### config.mk
export PLATFORM = asap7
export DESIGN_NAME = booth_divider
export DESIGN_NICKNAME = d
export VERILOG_FILES = /design/src/rtl/booth_divider.sv
export SDC_FILE = /design/constraint.sdc
export NUM_CORES = 1
export LEC_CHECK = 0
export ABC_AREA = 1
export BUFFER_PORTS_ARGS = -buffer_cell BUFx4_ASAP7_75t_R
export CAP_MARGIN = 20
export CORE_MARGIN = 2.5
export CORE_UTILIZATION = 58
export CORNER = BC
export CTS_CLUSTER_DIAMETER = 5
export DETAILED_ROUTE_END_ITERATION = 10
export PLACE_DENSITY_LB_ADDON = 0.05
export SETUP_SLACK_MARGIN = 10.0
export SYNTH_ARGS = -nofsm -noshare
export SYNTH_HDL_FRONTEND = slang
export SYNTH_SLANG_ARGS = --single-unit
export TNS_END_PERCENT = 10
### constraint.sdc
# times in ps, capacitances in fF
create_clock -name clk -period 390 [get_ports clk]
set_clock_uncertainty 20 [all_clocks]
set_input_delay 39 -clock clk [delete_from_list [all_inputs] [get_ports clk]]
set_output_delay 39 -clock clk [all_outputs]
set_load 2 [all_outputs]
### src/rtl/booth_divider.sv
// Sequential signed divider: non-restoring shift/add-subtract on an A:Q pair,
// one quotient bit per clock plus one sign/remainder correction cycle.
module booth_divider #(
    parameter int WIDTH = 16
) (
    input  logic             clk,
    input  logic             rst_n,
    input  logic             start,
    input  logic [WIDTH-1:0] in1,
    input  logic [WIDTH-1:0] in2,
    output logic [WIDTH-1:0] quotient,
    output logic [WIDTH-1:0] remainder,
    output logic             done,
    output logic             busy,
    output logic             div_by_zero,
    output logic             overflow
);

    typedef enum logic [1:0] {IDLE, ITER, FIX, DONE} state_t;

    localparam int CW = $clog2(WIDTH + 1);
    localparam logic [WIDTH-1:0] MOST_NEG = {1'b1, {(WIDTH-1){1'b0}}};

    state_t           state, state_next;
    logic [WIDTH:0]   a, a_sh, a_new, a_fix;
    logic [WIDTH-1:0] q, q_new, m, abs1, abs2, rem_mag;
    logic [CW-1:0]    count;
    logic             sign_q, sign_r, dz_pend, ovf_pend;

    assign abs1 = in1[WIDTH-1] ? -in1 : in1;
    assign abs2 = in2[WIDTH-1] ? -in2 : in2;

    // A's sign decides subtract vs add; A is sized so 2A never overflows.
    always_comb begin
        a_sh    = {a[WIDTH-1:0], q[WIDTH-1]};
        a_new   = a[WIDTH] ? a_sh + {1'b0, m} : a_sh - {1'b0, m};
        q_new   = {q[WIDTH-2:0], ~a_new[WIDTH]};
        a_fix   = a[WIDTH] ? a + {1'b0, m} : a;
        rem_mag = dz_pend ? q : a_fix[WIDTH-1:0];
    end

    always_comb begin
        // NOTE: default first so every path assigns state_next and no latch is inferred.
        state_next = state;
        case (state)
            IDLE, DONE: if (start) state_next = (in2 == '0) ? FIX : ITER;
            ITER:       if (count == CW'(1)) state_next = FIX;
            FIX:        state_next = DONE;
            default:    state_next = IDLE;
        endcase
    end

    // NOTE: sequential state uses non-blocking assignments so all registers update together.
    always_ff @(posedge clk or negedge rst_n) begin
        if (!rst_n) state <= IDLE;
        else        state <= state_next;
    end

    always_ff @(posedge clk or negedge rst_n) begin
        if (!rst_n) begin
            a           <= '0;
            q           <= '0;
            m           <= '0;
            count       <= '0;
            sign_q      <= 1'b0;
            sign_r      <= 1'b0;
            dz_pend     <= 1'b0;
            ovf_pend    <= 1'b0;
            quotient    <= '0;
            remainder   <= '0;
            done        <= 1'b0;
            busy        <= 1'b0;
            div_by_zero <= 1'b0;
            overflow    <= 1'b0;
        end else begin
            case (state)
                IDLE, DONE: begin
                    if (start) begin
                        a           <= '0;
                        q           <= abs1;
                        m           <= abs2;
                        count       <= CW'(WIDTH);
                        sign_q      <= in1[WIDTH-1] ^ in2[WIDTH-1];
                        sign_r      <= in1[WIDTH-1];
                        dz_pend     <= (in2 == '0);
                        ovf_pend    <= (in1 == MOST_NEG) && (in2 == '1);
                        busy        <= 1'b1;
                        done        <= 1'b0;
                        div_by_zero <= 1'b0;
                        overflow    <= 1'b0;
                    end
                end
                ITER: begin
                    a     <= a_new;
                    q     <= q_new;
                    count <= count - CW'(1);
                end
                FIX: begin
                    // Divide-by-zero reuses Q (= |in1|) so the remainder restores in1.
                    a           <= a_fix;
                    quotient    <= dz_pend ? '1 : (sign_q ? -q : q);
                    remainder   <= sign_r ? -rem_mag : rem_mag;
                    busy        <= 1'b0;
                    done        <= 1'b1;
                    div_by_zero <= dz_pend;
                    overflow    <= ovf_pend;
                end
                default: ;
            endcase
        end
    end

endmodule

## Word-level counts from Yosys, hierarchy flattened

Cells that the tools add are included.

| cells by class | value |
|---|---|
| reduce and logical (&&, ||, !) cells | 10 |
| multiplexer cells | 24 |
| add/sub/neg operators | 8 |
| bitwise gates (word level) | 2 |
| eq/ne operators | 8 |

Operators by type and width:

| kind | number |
|---|---|
| two-way mux 16 bit | 7 |
| negation 16 bit | 4 |
| two-way mux 17 bit | 3 |
| case mux 17 bit (3 select lines) | 1 |
| adder 17 x 16 -> 17 bit | 2 |
| equality test 16 bit (second input constant) | 2 |
| case mux 16 bit (2 select lines) | 1 |
| subtractor 17 x 16 -> 17 bit | 1 |
| logical NOT 16 bit | 1 |
| case mux 5 bit (2 select lines) | 1 |
| case mux 1 bit (2 select lines) | 4 |
| AND reduction 2 bit | 4 |
| two-way mux 2 bit | 3 |
| case mux 2 bit (3 select lines) | 1 |
| equality test 5 x 1 -> 1 bit (second input constant) | 1 |
| two-way mux 5 bit | 1 |
| subtractor 5 x 1 -> 5 bit (second input constant) | 1 |
| equality test 2 bit (second input constant) | 2 |
| inequality test 2 bit (second input constant) | 2 |
| nonzero test 2 bit | 2 |
| equality test 2 x 1 -> 1 bit (second input constant) | 1 |
| logical NOT 2 bit | 1 |
| two-way mux 1 bit | 2 |
| OR reduction 2 bit | 1 |
| 3 further kinds | 3 |

| word-level totals | value |
|---|---|
| register bits | 96 |
| output and inout port bits | 36 |

## Logic depth before layout (Yosys ltp)

Gate-level depths: netlist of run 1.

| depth | value |
|---|---|
| depth in word-level cells | 5 |
| gate-level depth with buffers | 20 |
| mapped depth without buffers | 18 |

## Worst setup path after synthesis of run 1

No wires, ideal clock.

| path | value |
|---|---|
| kind | register to register |
| start | register a[16] |
| end | register q[0] |
| slack | 19.9 ps |
| cell stages (with the launch flop) | 18 |
| arrival | 335.2 ps |
| setup time | 14.9 ps |
| data required time | 355.1 ps |
| period minus slack after synthesis | 370.1 ps |
| cells stage by stage | DFFASRHQNx1 -> BUFx6f -> BUFx2 -> BUFx2 -> OA21x2 -> FAx1 -> NOR2x1 -> AOI21x1 -> AO21x1 -> NAND2x1 -> AOI21x1 -> AOI21x1 -> NOR2x1 -> NAND2x1 -> NAND3x2 -> AND2x2 -> OAI21x1 -> NAND2x2 |

| between the ends | value |
|---|---|
| word-level cells in the longest chain between the ends | 3 |

Ends and longest elaborated chain:

| what | RTL line | text |
|---|---|---|
| from (decl) | 25 | `logic [WIDTH:0] a, a_sh, a_new, a_fix;` |
| from (signal assigned) | 94 | `a <= a_new;` |
| from (signal assigned) | 100 | `a <= a_fix;` |
| two-way mux 17 bit | 36 | `a_new = a[WIDTH] ? a_sh + {1'b0, m} : a_sh - {1'b0, m};` |
| inverter 1 bit | 37 | `q_new = {q[WIDTH-2:0], ~a_new[WIDTH]};` |
| case mux 16 bit (2 select lines) | 76 | `case (state)` |
| to (signal assigned) | 80 | `q <= abs1;` |
| to (signal assigned) | 95 | `q <= q_new;` |
| to (decl) | 26 | `logic [WIDTH-1:0] q, q_new, m, abs1, abs2, rem_mag;` |

No other way between the ends.
A chain may end at the register's enable or synchronous reset.

## Final worst setup path of run 1

| path | value |
|---|---|
| start | register m[0] |
| end | register q[0] |

| between the ends | value |
|---|---|
| word-level cells in the longest chain between the ends | 4 |
| elaborated cells between the ends (all ways) | 5 |

Ends and longest elaborated chain:

| what | RTL line | text |
|---|---|---|
| from (decl) | 26 |  |
| from (signal assigned) | 81 | `m <= abs2;` |
| subtractor 17 x 16 -> 17 bit or adder 17 x 16 -> 17 bit (tied branches) | 36 |  |
| two-way mux 17 bit * | 36 |  |
| inverter 1 bit * | 37 |  |
| case mux 16 bit (2 select lines) * | 76 |  |

Mark *: on every way between the ends. The rest lies on a longest branch, timed or not.

==> flow_summary.json, run 1 <==
{
  "cpMaxStageDelayCell": "DFFASRHQNx1",
  "fillerInstances": 1340,
  "worst-setup-path-type": "reg -> reg",
  "path_clk_slew_ps": 27,
  "critical_path.reg2reg.startpoint": "m[0]",
  "critical_path_capture_point_type": "flip-flop",
  "holdBufCountCts": 14,
  "synth_seq_area_share": 0.2649,
  "worst_setup_path_start_kind": "flip-flop",
  "setup_tns_ps": 0,
  "worst_hold_path_type": "in -> async",
  "worstRegToRegCells": 17,
  "cts.path.max_buffers": 2,
  "core.rowCount": 56,
  "crit_path_max_fanout": 6,
  "worst_r2r_endpoint": "q[0]",
  "number_of_unique_standard_cell_types_used_by_synthesis": 44,
  "clk_latency_ps": 52,
  "cts.repair.resized": 0,
  "postSynthRegisterBits": 96,
  "grt.total_usage": 0.08550,
  "fin_nets": 1326,
  "critical_path.cell_chain": "AND2x4, NOR2x1, OAI21x1, OA21x2, FAx1, NOR2x1, AOI21x1, AO21x1, NAND2x1, AOI21x1, AOI21x1, NOR2x1, NAND2x1, NAND3x2, AND2x2, OAI21x1, NAND2x2",
  "drv_cap": 0,
  "globalRouteOverflowTotal": 0,
  "cp.buffers_inverters": 0,
  "post-cts-setup-buffer-count": 0,
  "cts.sink_count": 96,
  "gp_routability_congestion": 0.5811,
  "drtIter0Drc": 270,
  "netlist_instances": 1134,
  "area_of_the_mapped_netlist_um2": 137.4,
  "dpl.hpwl_mm": 2.364,
  "required_ps": 410,
  "ctsRootBufferMaster": "BUFx4",
  "worst_pin_slew_ps": 247.2,
  "postRouteAntennaNets": 0,
  "holdWs_ps": -1.091,
  "routed_wire_length_mm": 3.001,
  "core_region_area_um2": 231.9,
  "grt_first_pass_wirelength_mm": 4.592,
  "finalHoldViolations": 2,
  "final_number_of_setup_violating_endpoints": 0,
  "wire_per_inst_um": 2.136,
  "grt_start_max_net_pins": 97,
  "dr.pass1.iters": 4,
  "critical_path_arrival_ps": 384,
  "cts_tree": "built",
  "failed_checks": "hold timing",
  "timing.final.crit_period_ps": 363.9,
  "critical-path-max-stage-delay_ps": 65,
  "final-max-slew-violation-count": 0,
  "final_min_period_over_clock_period": 0.9330,
  "outcome": "finished with violations",
  "antenna_cells": 0,
  "avgViaCountPerCell": 7.059,
  "initial_core_util": 0.5925,
  "port_buffers": 70,
  "rsz0062_at_grt": "no",
  "syn_avg_cell_area_um2": 0.1212,
  "detailroute.via_count": 9918,
  "post_route_cells_drive_above_1_share": 0.2544,
  "r2r_setup_slack_ps": 26,
  "first_global_vias": 8847,
  "detail_route.drc_violations": 0,
  "numCtsBuffers": 9,
  "top_level_ports": 71,
  "die_x_um": 20.39,
  "yosys_warnings": 1,
  "ctsHtreeMaxLevel": 3,
  "die_area_um2": 415.8,
  "fp.dieH_um": 20.39,
  "cp_top_family": "simple AND/OR/NAND/NOR gates",
  "slew-limit-headroom": 0.2275,
  "fmaxAchievable_ghz": 2.748,
  "area.growth.synth_to_final_pct": 10.84
}
placed cells by master, fill, tap and decap left out, types with 3 or more instances in the layout:
master and instances:
XNOR2x2 21, BUFx4 79, BUFx2 19, INVx5 4, OA22x2 11, AND4x1 3, OR2x2 10, BUFx6f 3
NOR2x2 6, NAND2x1 101, MAJx2 5, DFFASRHQNx1 96, INVx2 11, AOI22x1 18, NAND3x1 10, AO32x1 6
OR5x1 3, OAI21x1 68, AO221x1 3, XOR2x2 66, AO22x1 3, BUFx3 18, NAND2x2 9, OA211x2 4
AOI21x1 83, OA21x2 21, NOR3x1 3, AO21x1 103, OAI22x1 3, AND3x1 33, TIEHIx1 96, INVx1 157
NOR2x1 159, FAx1 3, OR4x1 3, XOR2x1 6, AND2x2 30
registers in the layout (all words and copies together) (netlist names), 2 cells and up:
signal	count
a	17
count	5
m	16
q	16
quotient	16
remainder	16
state	2
cell type report:
class | count | area, um^2 | area share
multi-input combinational | 805 | 88.05 | 0.5782
sequential | 96 | 36.39 | 0.2390
timing repair buffer | 110 | 10.54 | 0.06923
inverter | 170 | 7.655 | 0.05027
tie | 96 | 4.199 | 0.02758
tap | 112 | 3.266 | 0.02145
clock buffer | 10 | 1.094 | 0.007181
clock inverter | 6 | 1.079 | 0.007085
worst register-to-register path, stage delays in order (launching register included):
cell and delay (ps):
DFFASRHQNx1 65, AND2x4 27, NOR2x1 12, OAI21x1 9
OA21x2 16, FAx1 37, NOR2x1 20, AOI21x1 12
AO21x1 18, NAND2x1 10, AOI21x1 13, AOI21x1 17
NOR2x1 12, NAND2x1 13, NAND3x2 16, AND2x2 19
OAI21x1 10, NAND2x2 8
cells in the mapped netlist, drive strengths merged:
master / instances / area share
TIEHI: 1 / 0.00032
AOI21: 83 / 0.070
OAI22: 3 / 0.0032
AOI221: 1 / 0.0015
OA21: 21 / 0.016
DFFASRHQN: 96 / 0.26
NAND2: 110 / 0.074
AND4: 3 / 0.0022
AO22: 3 / 0.0029
NOR3: 4 / 0.0056
AO32: 6 / 0.0051
XOR2: 72 / 0.085
XNOR2: 22 / 0.026
MAJ: 5 / 0.0048
INV: 170 / 0.056
AOI22: 18 / 0.019
AND5: 2 / 0.0017
BUF: 62 / 0.038
AND2: 32 / 0.021
OA22: 11 / 0.012
NAND3: 12 / 0.016
OR4: 3 / 0.0022
NOR2: 165 / 0.11
FA: 3 / 0.0045
OAI21: 68 / 0.058
OR5: 3 / 0.0025
AO21: 103 / 0.066
AND3: 35 / 0.022
OA211: 4 / 0.0034
OR2: 10 / 0.0064
AO221: 3 / 0.0032
metal layers:
metal,up-vias,GRT usage,wire length (um)
M5,0,0.01611,74
M3,514,0.1737,1455
M4,49,0.02191,308
M7,-,0,0
M2,5527,0.2027,1163
M6,0,0,0
M1,3828,-,-
per-stage QoR:
stage / utilization / hold slack, ps / area [um^2] / setup WS, ps / instances
4_1_cts: 0.6551 / 0.03528 / 151.9 / 26.42 / 1400
5_1_grt: 0.6567 / 0.2501 / 152.3 / 10.13 / 1405
6_report: 0.6567 / -1.091 / 152.3 / 26.14 / 1405
2_1_floorplan: - / 2.097 / 141.5 / 19.90 / 1229
3_3_place_gp: 0.6413 / 19.62 / 148.7 / 31.39 / 1370
3_5_place_dp: 0.6413 / 19.30 / 148.7 / 28.36 / 1370
worst max-delay path by stage:
stage | start | to | slack (ps) | cells after the start
after floorplan | a[16] | q[0] | 20 | 17
after global placement | m[0] | q[0] | 31 | 17
after detailed placement | m[0] | q[0] | 28 | 17
after CTS | m[0] | q[0] | 26 | 17
after global routing | m[0] | q[0] | 10 | 17
final | m[0] | q[0] | 26 | 17
logic make-up after synthesis:
logic type	synth area share
AO/OA/AOI/OAI	0.2594
XOR/XNOR	0.1105
adder cells (fa/ha/maj)	0.009233
buffers and inverters	0.09392
flip-flops	0.2649
other	0.0003184
AND/OR/NAND/NOR	0.2618
Power of run 1 is left out: the tool's default activity adds up to more than one toggle a clock period on the data nets, which glitch-free logic cannot reach.
==> run 2: changes to the inputs <==
--- a/config.mk
+++ b/config.mk
@@ -5,7 +5,6 @@
 export SDC_FILE = /design/constraint.sdc
 export NUM_CORES = 1
 export LEC_CHECK = 0
-export ABC_AREA = 1
 export BUFFER_PORTS_ARGS = -buffer_cell BUFx4_ASAP7_75t_R
 export CAP_MARGIN = 20
 export CORE_MARGIN = 2.5
==> run 2 against run 1 <==
Effect of this change:
- the run now ends clean
- die area grew 0.70%
- hold slack improved by 2.9 ps
- worst setup slack lost 16 ps
- routed wire length is 12% higher
- design area up 2.4%
- flip-flop and latch count stayed put
- utilization increased by 1.4 points
- global-route usage grew 0.91 points
- sequential share of layout area shrank 0.57 points
==> flow_summary.json, run 2 <==
{
  "outcome": "finished, final reports clean",
  "detailroute.via_count": 10870,
  "grt.total_usage": 0.09456,
  "drtIter0Drc": 355,
  "grt_first_pass_wirelength_mm": 5.080,
  "cp_top_family": "compound AO/OA/AOI/OAI gates",
  "worstRegToRegCells": 15,
  "fin_nets": 1277,
  "synth-async-reset-ratio": 1.000,
  "routed_wire_length_mm": 3.364,
  "die_area_um2": 418.7,
  "syn_avg_cell_area_um2": 0.1296,
  "cp.buffers_inverters": 3,
  "final_number_of_setup_violating_endpoints": 0,
  "regMostFlops": "a",
  "dominantRegCellSynth": "DFFASRHQNx1",
  "largest_register_ff_count": 17,
  "fillerInstances": 1288,
  "dpl-instance-area_um2": 151.6,
  "leading_cell_type_in_the_layout_fill_and_taps_excluded": "XNOR2x2",
  "top_level_ports": 71,
  "synth_most_common_cell": "XNOR2x2",
  "die_x_um": 20.46,
  "cts.path.max_buffers": 2,
  "worst-setup-path-type": "reg -> reg",
  "globalRouteOverflowTotal": 0,
  "cts_tree": "built",
  "slew-limit-headroom": 0.1684,
  "post_route_cells_drive_above_1_share": 0.4309,
  "pre_cts_slack_ps": 13.61,
  "postRouteAntennaNets": 0,
  "total_power_mw": 5.168,
  "worst_hold_path_type": "in -> reg",
  "initial_core_util": 0.5959,
  "hold_path_end": "overflow",
  "final_util": 0.6702,
  "routed_m3_length_mm": 1.714,
  "synth.top_cells.by_area": "DFFASRHQNx1 (26%), XNOR2x2 (12%), OA21x2 (4.9%), AND2x2 (4.4%), AO21x1 (4.2%)",
  "wl_m2_mm": 1.218,
  "worst_r2r_endpoint": "a[16]",
  "clk_latency_ps": 53,
  "m4_length_um": 332,
  "holdWs_ps": 1.854,
  "r2r_setup_slack_ps": 10,
  "yosys-top-cells-count": "XNOR2x2 (105), DFFASRHQNx1 (96), INVx1 (96), BUFx2 (72), AND2x2 (69)",
  "worst_setup_path_start_kind": "flip-flop",
  "power_per_standard_cell_area_mw_per_mm2": 33140,
  "postLayoutCellArea_um2": 156.0,
  "fp.dieH_um": 20.46,
  "crit_path_max_fanout": 4,
  "required_ps": 408,
  "area_of_combinational_cells_with_multiple_inputs_um2": 91.64,
  "area.growth.synth_to_final_pct": 12.48,
  "grt_start_max_net_pins": 97,
  "port_buffers": 70,
  "number_of_unique_standard_cell_types_used_by_synthesis": 48,
  "finalHoldViolations": 0,
  "worst_pin_slew_ps": 266.1,
  "cts.sink_count": 96,
  "area_fraction_of_the_dominant_cell_type_after_synthesis": 0.2625,
  "dr.pass1.iters": 4,
  "synth_seq_area_share": 0.2625,
  "netlist_instances": 1070,
  "vdd_drop_max_v": 0.01282,
  "critical_path.reg2reg.startpoint": "m[0]",
  "seqCellArea_um2": 36.39,
  "numCtsBuffers": 9,
  "dpl.hpwl_mm": 2.598,
  "final-max-slew-violation-count": 0,
  "antenna_cells": 0,
  "rsz0062_at_grt": "yes",
  "timing.final.crit_period_ps": 379.7,
  "drv_cap": 0,
  "detail_route.drc_violations": 0,
  "path_clk_slew_ps": 24,
  "hold_depth": 3,
  "final_min_period_over_clock_period": 0.9735,
  "top_layer": "M5",
  "critical_path_arrival_ps": 398,
  "synth_largest_area_cell": "DFFASRHQNx1",
  "leakage_nw": 94.31,
  "layout_common_cells": "XNOR2x2 (105), DFFASRHQNx1 (96), TIEHIx1 (96)",
  "fin_ws_ps": 10.34,
  "critical_path_capture_point_type": "flip-flop",
  "wire_per_inst_um": 2.481,
  "core_region_area_um2": 232.7,
  "yosys_warnings": 1,
  "ctsHtreeMaxLevel": 3,
  "cpMaxStageDelayCell": "DFFASRHQNx1",
  "first_global_vias": 9306,
  "core.rowCount": 56,
  "fmaxAchievable_ghz": 2.634,
  "gp_routability_congestion": 0.5750,
  "critical_path.cell_chain": "INVx2, AND2x4, XNOR2x2, FAx1, BUFx3, INVx2, AOI221x1, AOI221x1, MAJx2, OA211x2, MAJx2, OA211x2, OR4x1, AND2x2, NAND3x1",
  "ctsRootBufferMaster": "BUFx4",
  "avgViaCountPerCell": 8.015,
  "postSynthRegisterBits": 96,
  "worst_hold_startpoint": "start",
  "critical-path-max-stage-delay_ps": 51,
  "area_of_the_mapped_netlist_um2": 138.7
}
-- run 2: changes by cell type in the layout (fill, tap and decap cells not counted), sizes merged, moves of 39 or more --
cell	before	now
OA21	21	66
BUF	120	159
AOI21	83	19
XNOR2	22	106
INV	174	99
XOR2	72	24
NOR2	165	34
OR3	0	51
NAND2	110	46
-- run 2: final cells by class --
class / instances / area share
Tie cell: 96 / 0.02692
Timing Repair Buffer: 148 / 0.09003
Multi-Input combinational cell: 792 / 0.5875
Clock buffer: 11 / 0.007853
Tap cell: 112 / 0.02094
Clock inverter: 5 / 0.006263
Inverter: 96 / 0.02711
Sequential cell: 96 / 0.2333
-- run 2: worst register-to-register path: cells and delay by family (launching register included) --
| family | cells | stage delay (ps) |
|---|---|---|
| compound gates | 4 | 80 |
| simple gates | 4 | 80 |
| fa+ha+maj | 3 | 73 |
| flops | 1 | 51 |
| buf+inv | 3 | 36 |
| xor+xnor | 1 | 26 |
-- run 2: routing by layer --
| layer | GRT usage | up-vias |
|---|---|---|
| M2 | 0.2162 | 6133 |
| M5 | 0.01913 | 0 |
| M4 | 0.02268 | 74 |
| M3 | 0.1984 | 678 |
| M6 | 0 | 0 |
| M1 | - | 3984 |
| M7 | 0 | - |
-- run 2: cell families (layout without fill, tap and decap cells) --
group / count (synthesis) / count (layout) / synth area share
AOI/OAI and AO/OA: 287 / 287 / 0.2490
other: 1 / 96 / 0.0003155
DFF: 96 / 96 / 0.2625
adders and majority gates: 22 / 22 / 0.02240
and+or+nand+nor: 353 / 353 / 0.2385
buffers and inverters: 181 / 260 / 0.07687
xor gates and xnor gates: 130 / 130 / 0.1505
-- run 2: worst max path at each step --
| stage | start | endpoint | cells past startpoint |
|---|---|---|---|
| 2_1_floorplan | a[16] | a[15] | 16 |
| 3_3_place_gp | m[0] | remainder[15] | 13 |
| 3_5_place_dp | m[0] | remainder[15] | 13 |
| 4_1_cts | m[0] | remainder[15] | 13 |
| 5_1_grt | m[0] | a[15] | 15 |
| 6_report | m[0] | a[16] | 15 |
-- run 2: through the flow --
step,instances,TNS (ps)
floorplan,1165,-25.84
global placement,1314,0
detailed placement,1314,0
CTS,1342,0
global route,1356,0
finish,1356,0
-- run 2: what timing repair did --
item,CTS,global route
endpoints found under the hold margin,12,3
setup buffers,0,11
resized for setup,0,4
setup endpoints to repair,0,8
hold buffers,12,3
-- run 2: power breakdown --
group	total, mW	switching [mW]	internal [mW]
registers	0.868	0.241	0.628
logic	4.06	1.84	2.23
clock network	0.236	0.148	0.0881
total	5.17	2.23	2.94
Note: power is estimated with default switching activity, not from simulation.
